`src/rtl/wb_uart_debug_master_pkg.sv`:
```
// Shared codes and state encoding for the UART-driven Wishbone debug master.
// Optional ACK timeout is enabled by defining WB_DBG_TIMEOUT_EN.
package wb_uart_debug_master_pkg;

  localparam logic [7:0] CMD_WRITE = 8'h57;
  localparam logic [7:0] CMD_READ  = 8'h52;
  localparam logic [7:0] RSP_ACK   = 8'h06;
  localparam logic [7:0] RSP_NAK   = 8'h15;

  typedef enum logic [2:0] {
    S_IDLE,
    S_ADDR,
    S_WDATA,
    S_BUS,
    S_RESP
  } state_t;

  function automatic logic is_cmd(input logic [7:0] b);
    return (b == CMD_WRITE) || (b == CMD_READ);
  endfunction

endpackage

```
`src/rtl/wb_uart_debug_master.sv`:
```
// Byte-stream command decoder driving single Wishbone read/write cycles.
// Define WB_DBG_TIMEOUT_EN to abort unacknowledged cycles after TIMEOUT_CYCLES.
module wb_uart_debug_master
  import wb_uart_debug_master_pkg::*;
#(
  parameter int DATA_WIDTH     = 32,
  parameter int ADDR_WIDTH     = 32,
  parameter int TIMEOUT_CYCLES = 255
) (
  input  logic                  i_CLK,
  input  logic                  i_RST,
  input  logic [7:0]            i_RX_DATA,
  input  logic                  i_RX_VALID,
  output logic [7:0]            o_TX_DATA,
  output logic                  o_TX_VALID,
  input  logic                  i_TX_READY,
  output logic [ADDR_WIDTH-1:0] o_WB_ADDR,
  output logic [DATA_WIDTH-1:0] o_WB_DATA,
  input  logic [DATA_WIDTH-1:0] i_WB_DATA,
  output logic                  o_WB_WE,
  output logic [3:0]            o_WB_SEL,
  output logic                  o_WB_STB,
  input  logic                  i_WB_ACK,
  output logic                  o_WB_CYC,
  output logic                  o_WB_TAGN,
  input  logic                  i_WB_TAGN,
  output logic                  o_BUSY,
  output logic                  o_DROP
);

  state_t                state;
  logic [7:0]            cmd;
  logic [1:0]            cnt;
  logic [DATA_WIDTH-1:0] rsp_sh;
  logic [1:0]            rsp_left;
  logic                  is_wr;
  logic                  unused_tagn;

  assign is_wr       = (cmd == CMD_WRITE);
  assign o_WB_SEL    = 4'hF;
  assign o_WB_TAGN   = 1'b1;
  assign unused_tagn = i_WB_TAGN;

`ifdef WB_DBG_TIMEOUT_EN
  localparam int TW = $clog2(TIMEOUT_CYCLES + 1);
  localparam logic [TW-1:0] TO_LAST = TW'(TIMEOUT_CYCLES - 1);
  logic [TW-1:0] to_cnt;
`else
  localparam int unused_timeout = TIMEOUT_CYCLES;
`endif

  always_ff @(posedge i_CLK) begin
    if (i_RST) begin
      state      <= S_IDLE;
      cmd        <= 8'h00;
      cnt        <= 2'd0;
      rsp_sh     <= '0;
      rsp_left   <= 2'd0;
      o_TX_DATA  <= 8'h00;
      o_TX_VALID <= 1'b0;
      o_WB_ADDR  <= '0;
      o_WB_DATA  <= '0;
      o_WB_WE    <= 1'b0;
      o_WB_STB   <= 1'b0;
      o_WB_CYC   <= 1'b0;
      o_BUSY     <= 1'b0;
      o_DROP     <= 1'b0;
`ifdef WB_DBG_TIMEOUT_EN
      to_cnt     <= '0;
`endif
    end else begin
      o_DROP <= 1'b0;
      unique case (state)
        S_IDLE: begin
          if (i_RX_VALID) begin
            cmd    <= i_RX_DATA;
            cnt    <= 2'd0;
            o_BUSY <= 1'b1;
            if (is_cmd(i_RX_DATA)) begin
              state <= S_ADDR;
            end else begin
              state      <= S_RESP;
              o_TX_VALID <= 1'b1;
              o_TX_DATA  <= RSP_NAK;
              rsp_left   <= 2'd0;
            end
          end
        end
        S_ADDR: begin
          if (i_RX_VALID) begin
            o_WB_ADDR <= {o_WB_ADDR[ADDR_WIDTH-9:0], i_RX_DATA};
            cnt       <= cnt + 2'd1;
            if (cnt == 2'd3) begin
              if (is_wr) begin
                state <= S_WDATA;
              end else begin
                state    <= S_BUS;
                o_WB_CYC <= 1'b1;
                o_WB_STB <= 1'b1;
                o_WB_WE  <= 1'b0;
`ifdef WB_DBG_TIMEOUT_EN
                to_cnt   <= '0;
`endif
              end
            end
          end
        end
        S_WDATA: begin
          if (i_RX_VALID) begin
            o_WB_DATA <= {o_WB_DATA[DATA_WIDTH-9:0], i_RX_DATA};
            cnt       <= cnt + 2'd1;
            if (cnt == 2'd3) begin
              state    <= S_BUS;
              o_WB_CYC <= 1'b1;
              o_WB_STB <= 1'b1;
              o_WB_WE  <= 1'b1;
`ifdef WB_DBG_TIMEOUT_EN
              to_cnt   <= '0;
`endif
            end
          end
        end
        S_BUS: begin
          if (i_RX_VALID) o_DROP <= 1'b1;
          if (i_WB_ACK) begin
            state      <= S_RESP;
            o_WB_CYC   <= 1'b0;
            o_WB_STB   <= 1'b0;
            o_WB_WE    <= 1'b0;
            o_TX_VALID <= 1'b1;
            if (is_wr) begin
              o_TX_DATA <= RSP_ACK;
              rsp_left  <= 2'd0;
            end else begin
              o_TX_DATA <= i_WB_DATA[DATA_WIDTH-1 -: 8];
              rsp_sh    <= {i_WB_DATA[DATA_WIDTH-9:0], 8'h00};
              rsp_left  <= 2'd3;
            end
          end
`ifdef WB_DBG_TIMEOUT_EN
          else if (to_cnt == TO_LAST) begin
            state      <= S_RESP;
            o_WB_CYC   <= 1'b0;
            o_WB_STB   <= 1'b0;
            o_WB_WE    <= 1'b0;
            o_TX_VALID <= 1'b1;
            o_TX_DATA  <= RSP_NAK;
            rsp_left   <= 2'd0;
          end else begin
            to_cnt <= to_cnt + 1'b1;
          end
`endif
        end
        S_RESP: begin
          if (i_RX_VALID) o_DROP <= 1'b1;
          if (o_TX_VALID && i_TX_READY) begin
            if (rsp_left == 2'd0) begin
              state      <= S_IDLE;
              o_TX_VALID <= 1'b0;
              o_BUSY     <= 1'b0;
            end else begin
              o_TX_DATA <= rsp_sh[DATA_WIDTH-1 -: 8];
              rsp_sh    <= {rsp_sh[DATA_WIDTH-9:0], 8'h00};
              rsp_left  <= rsp_left - 2'd1;
            end
          end
        end
        default: begin
          state <= S_IDLE;
        end
      endcase
    end
  end

endmodule
```
`config.mk`:
```
export PLATFORM = ihp-sg13g2
export DESIGN_NAME = wb_uart_debug_master
export DESIGN_NICKNAME = d
export VERILOG_FILES = /design/src/rtl/wb_uart_debug_master_pkg.sv /design/src/rtl/wb_uart_debug_master.sv
export SDC_FILE = /design/constraint.sdc
export NUM_CORES = 1
export LEC_CHECK = 0
export BUFFER_PORTS_ARGS = -buffer_cell sg13g2_buf_1
export CORE_MARGIN = 22
export CORE_UTILIZATION = 40
export CTS_CLUSTER_SIZE = 6
export DETAILED_ROUTE_END_ITERATION = 10
export GPL_ROUTABILITY_DRIVEN = 0
export GPL_TIMING_DRIVEN = 0
export SLEW_MARGIN = 10
export SYNTH_ARGS = -nofsm -noshare
export SYNTH_HDL_FRONTEND = slang
export SYNTH_SLANG_ARGS = --single-unit
```
`constraint.sdc`:
```
create_clock -name i_CLK -period 3.11 [get_ports i_CLK]
set_input_delay 0.1555 -clock i_CLK [delete_from_list [all_inputs] [get_ports i_CLK]]
set_output_delay 0.1555 -clock i_CLK [all_outputs]
set_load 0.005 [all_outputs]
```
==> results of run 1 <==
routing by layer:
layer	GRT usage	share of wire	vias up
Metal5	0	0.00075	-
Metal4	0	0.0096	2
Metal3	0.123	0.44	51
Metal2	0.198	0.55	2251
Metal1	-	-	2738
cells by family (layout without fill, tap and decap cells):
| logic type | count (synthesis) | count (layout) |
|---|---|---|
| simple gates | 267 | 267 |
| buf+inv | 68 | 302 |
| other cells | 1 | 121 |
| compound gates | 140 | 140 |
| mux | 17 | 17 |
| flops | 116 | 116 |
| xor+xnor | 1 | 1 |
per-stage QoR:
stage	util	total power, W	instances	setup WS (ns)	instance area [um^2]
after floorplan	-	0.00266	730	1.93	11200
after global placement	0.473	0.00283	850	1.80	12000
after detailed placement	0.485	0.00287	891	1.10	12300
after CTS	0.554	0.00504	964	1.08	14100
after global routing	0.554	0.00520	964	0.901	14100
final	0.554	0.00501	964	1.08	14100
Yosys cell counts:
master / count
nand2_1: 149
dfrbpq_1: 116
a21oi_1: 114
nor3_1: 40
buf_1: 29
nand3_1: 22
buf_2: 17
mux2_1: 17
nor2_1: 12
o21ai_1: 11
nand2b_1: 10
buf_8: 8
a22oi_1: 7
a221oi_1: 6
buf_4: 6
inv_1: 6
nor2b_1: 6
or2_1: 6
and2_1: 5
and3_1: 4
nand3b_1: 3
a21o_1: 2
buf_16: 2
nand4_1: 2
nor4_1: 2
nor4_2: 2
nand2_2: 1
nor2_2: 1
nor2b_2: 1
or2_2: 1
tiehi: 1
xor2_1: 1
final timing paths:
kind / start / end / slack [ns] / cells after the start
setup / recovery: state[0] / rsp_left[0] / 1.08 / 14
hold reg to reg: o_WB_ADDR[26] / o_WB_ADDR[26] / 0.29 / 2
setup reg to reg: state[0] / rsp_left[0] / 1.08 / 14
hold / removal: i_WB_DATA[30] / o_TX_DATA[6] / 0.03 / 3
area by class of cell:
cell class,count,area share
tie cells,121,0.0623
inverters,6,0.00232
flip-flops and latches,116,0.403
clock inverters,12,0.00463
clock buffers,49,0.107
plain buffers,62,0.0519
repair buffers,173,0.0968
multi-input cells,425,0.273
power by group:
group / switching (W) / internal (W)
Sequential: 0.0000365 / 0.00216
Clock: 0.000613 / 0.00153
Combinational: 0.000357 / 0.000307
worst max-delay path, stage by stage (launching register included):
cell and delay, ns:
dfrbpq_1 0.21, buf_16 0.09, buf_1 0.14, or2_2 0.14
buf_8 0.08, nor2_1 0.03, buf_4 0.08, buf_1 0.16
a221oi_1 0.18, buf_4 0.14, buf_1 0.18, buf_8 0.12
buf_1 0.18, o21ai_1 0.10, a21oi_1 0.08
flip-flops by register name, summed over array words and instances (netlist names), 2 cells and up:
signal,flops
rsp_left,2
rsp_sh,24
o_WB_DATA,32
cnt,2
o_WB_ADDR,32
state,3
o_TX_DATA,8
cmd,8
==> run summary, run 1 <==
Status: complete, but fails checks
Failing checks: fanout limit
Grt ovf: 0
Clock Latency Late Sink: 0.37 ns
Number of hold buffers added after CTS: 12
Fillers: 1468
Most area-hungry cell type in the Yosys netlist: dfrbpq_1
Final period util: 0.654
Maxcap violations: 0
First-pass GRT wire length: 36900 um
Fmax: 0.491 GHz
RSZ-0062 raised after global routing: false
Clock Tree Buf Depth: 3
Total routed wirelength: 23900 um
Multiplexer share of the synthesized area: 0.0300
Pwr dens: 355 nW/um^2
Worst Path Arrival: 2.27 ns
Worst-Margin Slew: 0.331 ns
Total track usage: 0.0782
Post-Syn Area per Cell: 16.9 um^2
CTS root buf: buf_8
Number of global-route vias before repair: 5256
H-tree Lvls: 5
Routed vias/inst: 5.23
Area of the core: 25500 um^2
Share of post-route cells with drive strength above 1: 0.0913
Starting Density: 0.405
Crit path time final: 2.03 ns
Detailed-route via count: 5042
Drt wl/cell: 24.8 um
Crit path max fanout: 8
Largest net degree at the start of global routing: 17
Die height: 204 um
Metal3 wire length: 10400 um
Largest cells by area after synthesis: dfrbpq_1 (55%), nand2_1 (11%), a21oi_1 (10%), nor3_1 (3.5%), mux2_1 (3.0%)
Metal4 wire len: 228 um
Synth unique cells: 32
Sequential area share after synthesis: 0.552
Most common cell after layout, fill and taps aside: buf_1
Final clock skew: 0.00549 ns
Critical Path RT: 3.35 ns
DRT antenna net count: 0
Setup crit start kind: register
Syn Std Cell Area: 10300 um^2
Detailed placement HPWL: 18400 um
Post_cts resized: 0
Critical path capture point type: register
Largest family of logic cells by synthesized area: simple AND/OR/NAND/NOR gates
Leakage: 783 nW
# setup viols final: 0
Max-fanout violation count: 1
I/O Buffers: 120
Post-CTS Setup Bufs: 0
Most frequent cells in the layout: buf_1 (190), nand2_1 (149), tiehi (121), dfrbpq_1 (116), a21oi_1 (114)
Antenna Cells: 0
Cts bufs inserted: 49
CTS tree: built
Synth top area share: 0.552
CP Class: register to register
Row count: 42
Metal2 wire length: 13200 um
Drt drc: 0
Fin. Hold Viols: 0
XOR/XNOR Fraction of Synth Area: 0.00141
Slew headroom: 0.868
Worst min-delay path class: input port to register
Clock-pin slew on the worst setup and hold paths: 0.02 ns
Area growth syn-to-layout: 37.0%
Initial antenna violation count: 0
Ports: 129
Register area: 5680 um^2
Final Max Slew Viols: 0
Die ar.: 41800 um^2
Fin Hold WS: 0.0290 ns
Multi-input gate area in the final layout: 3840 um^2
Drt pass-1 iters: 4
Width of the die: 204 um
Post-synthesis simple-gate area fraction: 0.213
Initial DRC count: 218
# clock sinks: 116
Mapped Cells: 610
IR drop worst, VDD: 3.92 mV
Number of synthesis warnings: 1
Synthesized flop and latch total: 116
Fin nets: 1000
TAP cells: 0
Total Neg Setup Slack: 0 ns
Compound-gate portion of the synthesized area: 0.128
Note: power is estimated with default switching activity, not from simulation.
==> run 2: changes to the inputs <==
==> constraint.sdc (replaced) <==
create_clock -name i_CLK -period 1.69 [get_ports i_CLK]
set_input_delay 0.0845 -clock i_CLK [delete_from_list [all_inputs] [get_ports i_CLK]]
set_output_delay 0.0845 -clock i_CLK [all_outputs]
set_load 0.005 [all_outputs]
==> run summary, run 2 (synthesis gave the netlist of run 1 again) <==
Status: complete, but fails checks (unchanged)
Failing checks: fanout limit (unchanged)
Drt drc: 0 (unchanged)
Total routed wirelength: 24400 um (was 23900 um)
Number of global-route vias before repair: 5389 (was 5256)
Clock-pin slew on the worst setup and hold paths: 0.02 ns (about the same)
Metal3 wire length: 10400 um (about the same)
Leakage: 767 nW (was 783 nW)
Critical path capture point type: register (unchanged)
Most frequent cells in the layout: buf_1 (183), nand2_1 (149), tiehi (121), dfrbpq_1 (115), a21oi_1 (114) (was buf_1 (190), nand2_1 (149), tiehi (121), dfrbpq_1 (116), a21oi_1 (114))
Final WS setup: 0.116 ns (was 1.08 ns)
RSZ-0062 raised after global routing: false (unchanged)
Fillers: 1419 (was 1468)
Worst Path Arrival: 1.82 ns (was 2.27 ns)
Fin cells: 990 (was 964)
CTS root buf: buf_8 (unchanged)
Initial antenna violation count: 0 (unchanged)
Fin nets: 1026 (was 1000)
Setup crit start kind: register (unchanged)
Worst min-delay path class: input port to register (unchanged)
Final Max Slew Viols: 0 (unchanged)
IR drop worst, VDD: 7.10 mV (was 3.92 mV)
Total Neg Setup Slack: 0 ns (unchanged)
Pwr dens: 641 nW/um^2 (was 355 nW/um^2)
CTS tree: built (unchanged)
Detailed placement HPWL: 18400 um (unchanged)
H-tree Lvls: 5 (unchanged)
Metal4 wire len: 327 um (was 228 um)
Slew headroom: 0.867 (was 0.868)
Starting Density: 0.405 (unchanged)
Highest Signal Layer: Metal5 (unchanged)
Ports: 129 (unchanged)
Largest net degree at the start of global routing: 17 (unchanged)
First-pass GRT wire length: 38000 um (was 36900 um)
Total track usage: 0.0802 (was 0.0782)
Pre-CTS setup slack: -0.323 ns (was 1.10 ns)
Clock Latency Late Sink: 0.37 ns (about the same)
DRT antenna net count: 0 (unchanged)
Crit path max fanout: 8 (unchanged)
Drt pass-1 iters: 4 (unchanged)
Final clock skew: 0.00603 ns (was 0.00549 ns)
Antenna Cells: 0 (unchanged)
Placed instance area: 12300 um^2 (unchanged)
Fmax: 0.635 GHz (was 0.491 GHz)
Area of the core: 25500 um^2 (unchanged)
Drt wl/cell: 24.6 um (was 24.8 um)
Worst-Margin Slew: 0.333 ns (was 0.331 ns)
Clock Tree Buf Depth: 3 (unchanged)
Detailed-route via count: 5169 (was 5042)
Width of the die: 204 um (unchanged)
# setup viols final: 0 (unchanged)
Maxcap violations: 0 (unchanged)
I/O Buffers: 120 (unchanged)
# clock sinks: 116 (unchanged)
Fin. Hold Viols: 0 (unchanged)
Metal2 wire length: 13600 um (was 13200 um)
Crit path time final: 1.57 ns (was 2.03 ns)
Initial DRC count: 208 (was 218)
Post-Place Cells: 891 (unchanged)
Area growth syn-to-layout: 41.5% (was 37.0%)
Die height: 204 um (unchanged)
TAP cells: 0 (unchanged)
Fin Hold WS: 0.0252 ns (was 0.0290 ns)
Die ar.: 41800 um^2 (unchanged)
Row count: 42 (unchanged)
Final period util: 0.932 (was 0.654)
CP Class: register to register (unchanged)
Register area: 5680 um^2 (about the same)
Share of post-route cells with drive strength above 1: 0.0980 (was 0.0913)
Grt ovf: 0 (unchanged)
Final Cell Area: 14600 um^2 (was 14100 um^2)
Most common cell after layout, fill and taps aside: buf_1 (unchanged)
Multi-input gate area in the final layout: 3840 um^2 (unchanged)
Routed vias/inst: 5.22 (was 5.23)
Largest registers: o_WB_ADDR x32, o_WB_DATA x32, rsp_sh x24 (unchanged)
Max-fanout violation count: 1 (unchanged)
Critical Path RT: 1.93 ns (was 3.35 ns)
Cts bufs inserted: 49 (unchanged)
-- run 2: through the flow --
step            util  power [W]
2_1_floorplan      -    0.00490
3_3_place_gp   0.473    0.00521
3_5_place_dp   0.485    0.00529
4_1_cts        0.571    0.00934
5_1_grt        0.573    0.00968
6_report       0.573    0.00934
-- run 2: cell type report --
cell class                      count  area share
Timing Repair Buffer              199       0.126
Buffer                             62      0.0502
Sequential cell                   116       0.390
Clock inverter                     12     0.00448
Multi-Input combinational cell    425       0.264
Clock buffer                       49       0.103
Inverter                            6     0.00224
Tie cell                          121      0.0603
-- run 2: repair_timing --
item	4_1_cts	5_1_grt
pin swaps	0	2
endpoints found under the setup margin	18	21
setup buffers	1	0
hold endpoints to repair	54	0
gates resized for setup	7	8
hold buffers	37	0
-- run 2: report_power, final --
| group | total (W) | switching [W] | internal [W] |
|---|---|---|---|
| combinational | 0.00134 | 0.000679 | 0.000660 |
| clock | 0.00395 | 0.00113 | 0.00282 |
| sequential | 0.00405 | 0.0000674 | 0.00399 |
| total | 0.00934 | 0.00187 | 0.00747 |
-- run 2: worst max-delay path, cell delays in order, from the launching register on --
cell	delay (ns)
dfrbpq_2	0.19
buf_16	0.08
buf_4	0.08
or2_2	0.14
buf_8	0.09
nor2_1	0.06
buf_4	0.11
buf_4	0.12
a221oi_1	0.09
buf_4	0.11
buf_8	0.08
buf_8	0.08
buf_8	0.08
o21ai_1	0.10
a21oi_1	0.05
-- run 2: worst paths after layout --
check	cells after the start	startpoint	slack [ns]	to
hold reg to reg	2	o_WB_ADDR[29]	0.29	o_WB_ADDR[29]
setup reg to reg	14	state[0]	0.12	o_TX_DATA[5]
hold / removal	4	i_WB_DATA[16]	0.03	rsp_sh[24]
setup / recovery	14	state[0]	0.12	o_TX_DATA[5]
-- run 2: per-layer routing --
layer | up-vias | track usage
Metal3 | 67 | 0.124
Metal2 | 2299 | 0.206
Metal5 | - | 0
Metal1 | 2795 | -
Metal4 | 8 | 0
==> run 3: changes to the inputs <==
--- a/config.mk
+++ b/config.mk
@@ -5,6 +5,7 @@
 export SDC_FILE = /design/constraint.sdc
 export NUM_CORES = 1
 export LEC_CHECK = 0
+export ABC_AREA = 1
 export BUFFER_PORTS_ARGS = -buffer_cell sg13g2_buf_1
 export CORE_MARGIN = 22
 export CORE_UTILIZATION = 40
==> constraint.sdc (replaced) <==
create_clock -name i_CLK -period 1.67 [get_ports i_CLK]
set_input_delay 0.0835 -clock i_CLK [delete_from_list [all_inputs] [get_ports i_CLK]]
set_output_delay 0.0835 -clock i_CLK [all_outputs]
set_load 0.005 [all_outputs]
==> run summary, run 3 <==
Crit path max fanout: 8 (unchanged)
XOR/XNOR Fraction of Synth Area: 0.00140 (was 0.00141)
H-tree Lvls: 5 (unchanged)
CP dominant cell by count: nand2_2
Fin Hold WS: 0.0243 ns (was 0.0252 ns)
Number of global-route vias before repair: 5210 (was 5389)
Sw frac: 0.239 (was 0.201)
RR Startpoint: state[1] (was state[0])
Int Power: 0.00867 W (was 0.00747 W)
Leakage: 793 nW (was 767 nW)
Drt drc: 0 (unchanged)
Net Sw Power: 0.00273 W (was 0.00187 W)
Final clock skew: 0.00880 ns (was 0.00603 ns)
Status: complete, but fails checks (unchanged)
Post-synthesis simple-gate area fraction: 0.182 (was 0.213)
Total track usage: 0.0731 (was 0.0802)
Width of the die: 205 um (was 204 um)
Hold Crit Depth: 3 (was 4)
Worst-Margin Slew: 0.258 ns (was 0.333 ns)
Critical Path RT: 1.90 ns (was 1.93 ns)
Most area-hungry cell type in the Yosys netlist: dfrbpq_1 (unchanged)
Post-Syn Area per Cell: 15.9 um^2 (was 16.9 um^2)
Most common cell in the netlist: dfrbpq_1 (was nand2_1)
Total Neg Setup Slack: 0 ns (unchanged)
CTS tree: built (unchanged)
Stages on worst setup path: 12 (was 14)
Crit path time final: 1.47 ns (was 1.57 ns)
Synthesized flop and latch total: 116 (unchanged)
Slew headroom: 0.897 (was 0.867)
Failing checks: fanout limit (unchanged)
Synth unique cells: 27 (was 32)
CP bufs+invs: 5 (was 9)
# setup viols final: 0 (unchanged)
Detailed-route via count: 4947 (was 5169)
Share of post-route cells with drive strength above 1: 0.110 (was 0.0980)
Die height: 205 um (was 204 um)
Fin nets: 1043 (was 1026)
Routed vias/inst: 4.91 (was 5.22)
Ports: 129 (unchanged)
Setup crit start kind: register (unchanged)
DRT antenna net count: 0 (unchanged)
Largest cells by area after synthesis: dfrbpq_1 (55%), a21oi_1 (7.9%), o21ai_1 (6.6%), inv_1 (4.9%), nand2_1 (4.1%) (was dfrbpq_1 (55%), nand2_1 (11%), a21oi_1 (10%), nor3_1 (3.5%), mux2_1 (3.0%))
Mapped Cells: 651 (was 610)
Final period util: 0.881 (was 0.932)
Drt wl/cell: 22.3 um (was 24.6 um)
# clock sinks: 116 (unchanged)
Maxcap violations: 0 (unchanged)
Initial antenna violation count: 0 (unchanged)
Clock Power Share: 0.348 (was 0.423)
Largest net degree at the start of global routing: 17 (unchanged)
Largest family of logic cells by synthesized area: simple AND/OR/NAND/NOR gates (unchanged)
Area of the core: 25500 um^2 (about the same)
Total routed wirelength: 22400 um (was 24400 um)
Synth top area share: 0.548 (was 0.552)
Area growth syn-to-layout: 37.4% (was 41.5%)
Largest registers: o_WB_ADDR x32, o_WB_DATA x32, rsp_sh x24 (unchanged)
Max incr delay on CP: 0.18 ns (was 0.19 ns)
Most frequent cells after synthesis: dfrbpq_1 (116), inv_1 (93), a21oi_1 (90), o21ai_1 (76), nand2_1 (58) (was nand2_1 (149), dfrbpq_1 (116), a21oi_1 (114), nor3_1 (40), buf_1 (29))
CP Launch Point: state[1] (was state[0])
Slowest stage cell, crit path: dfrbpq_1 (was dfrbpq_2)
Final Max Slew Viols: 0 (unchanged)
Logic gate share of total power: 0.216 (was 0.143)
CP Class: register to register (unchanged)
Number of synthesis warnings: 1 (unchanged)
Clock Latency Late Sink: 0.37 ns (about the same)
Grt ovf: 0 (unchanged)
Most frequent cells in the layout: buf_1 (192), tiehi (121), dfrbpq_1 (116), inv_1 (105), a21oi_1 (90) (was buf_1 (183), nand2_1 (149), tiehi (121), dfrbpq_1 (115), a21oi_1 (114))
Multiplexer share of the synthesized area: 0.0280 (was 0.0300)
Cell family with most CP delay: simple AND/OR/NAND/NOR gates (was buffers and inverters)
Critical path capture point type: register (unchanged)
First-pass GRT wire length: 34700 um (was 38000 um)
Worst Path Arrival: 1.70 ns (was 1.82 ns)
CTS root buf: buf_8 (unchanged)
Fin. Hold Viols: 0 (unchanged)
RSZ-0062 raised after global routing: false (unchanged)
Compound-gate portion of the synthesized area: 0.147 (was 0.128)
Ordered list of cells on the worst path: buf_8, nor2_2, nand2_2, buf_4, inv_4, nand2_2, and2_1, nand2_2, buf_8, buf_1, nor2_1, nor3_2 (was buf_16, buf_4, or2_2, buf_8, nor2_1, buf_4, buf_4, a221oi_1, buf_4, buf_8, buf_8, buf_8, o21ai_1, a21oi_1)
Detailed placement HPWL: 18000 um (was 18400 um)
Initial DRC count: 206 (was 208)
Die ar.: 42000 um^2 (was 41800 um^2)
Max-fanout violation count: 1 (unchanged)
Register share of total power: 0.436 (was 0.434)
TAP cells: 0 (unchanged)
Fmax: 0.680 GHz (was 0.635 GHz)
Clock Tree Buf Depth: 3 (unchanged)
IR drop worst, VDD: 8.60 mV (was 7.10 mV)
Pwr dens: 800 nW/um^2 (was 641 nW/um^2)
Worst min-delay path class: input port to register (unchanged)
Reg2Reg Depth: 12 (was 14)
Starting Density: 0.406 (was 0.405)
Antenna Cells: 0 (unchanged)
Row count: 42 (unchanged)
Sequential area share after synthesis: 0.548 (was 0.552)
Hold path startpoint: i_RX_DATA[2] (was i_WB_DATA[16])
Drt pass-1 iters: 4 (unchanged)
Ys flop type: dfrbpq_1 (unchanged)
Syn Std Cell Area: 10400 um^2 (was 10300 um^2)
I/O Buffers: 121 (was 120)
Cts bufs inserted: 49 (unchanged)
Most common cell after layout, fill and taps aside: buf_1 (unchanged)
Clock-pin slew on the worst setup and hold paths: 0.02 ns (about the same)
Post-CTS Setup Bufs: 0 (was 1)
run 3: changes by cell type after synthesis, sizes merged, moves of 5 or more:
cell	delta
nand2b	-5
a221oi	-6
a22oi	-5
buf	-16
or2	-7
nand3	-14
nor3	-11
a21oi	-24
inv	+90
nor2	+57
nor2b	+21
o21ai	+65
nand2	-86
run 3: kinds of logic after synthesis:
family	Yosys count
buffers and inverters	142
and+or+nand+nor	207
AOI/OAI and AO/OA	168
other	1
muxes	16
xor gates and xnor gates	1
DFF	116
run 3: per-stage QoR:
stage	power, W	utilization	worst slack, ns	cells	cell area, um^2
final	0.0114	0.558	0.199	1007	14300
after CTS	0.0115	0.557	0.106	1006	14200
after detailed placement	0.00747	0.485	0.112	928	12400
after floorplan	0.00670	-	0.550	771	11200
after global routing	0.0120	0.558	0.0422	1007	14300
after global placement	0.00732	0.475	0.368	892	12100
run 3: final timing paths:
check                           slack, ns             to
worst min register to register       0.28  o_WB_ADDR[26]
worst max-delay path                 0.20     rsp_sh[22]
worst max register to register       0.20     rsp_sh[22]
worst min-delay path                 0.02   o_WB_DATA[2]
run 3: repair_timing:
action / CTS / global route
endpoints found under the hold margin: 21 / 1
hold buffers: 17 / 1
resized for setup: 0 / 2
setup endpoints to repair: 0 / 16
run 3: cell type report:
cell class,count,area (um^2)
clock inverters,12,65.3
tie cells,121,878
fillers,1421,11300
repair buffers,175,1440
multi-input cells,392,3720
plain buffers,46,428
clock buffers,49,1500
inverters,96,535
flip-flops and latches,116,5680
run 3: layer usage:
metal,routed length (um),global-route usage
Metal2,12500,0.187
Metal3,9550,0.114
Metal4,346,0
Metal5,0,0
run 3: worst register-to-register path: stages, from the launching register on:
cell,delay (ns)
dfrbpq_1,0.18
buf_8,0.08
nor2_2,0.12
nand2_2,0.07
buf_4,0.10
inv_4,0.05
nand2_2,0.07
and2_1,0.09
nand2_2,0.12
buf_8,0.11
buf_1,0.16
nor2_1,0.10
nor3_2,0.09
run 3: power groups by stage:
stage | Sequential (W) | Clock, W | Combinational, W
floorplan | 0.00497 | 0 | 0.00173
global placement | 0.00499 | 0 | 0.00233
detailed placement | 0.00501 | 0 | 0.00246
CTS | 0.00498 | 0.00401 | 0.00249
global route | 0.00503 | 0.00417 | 0.00278
finish | 0.00498 | 0.00397 | 0.00246
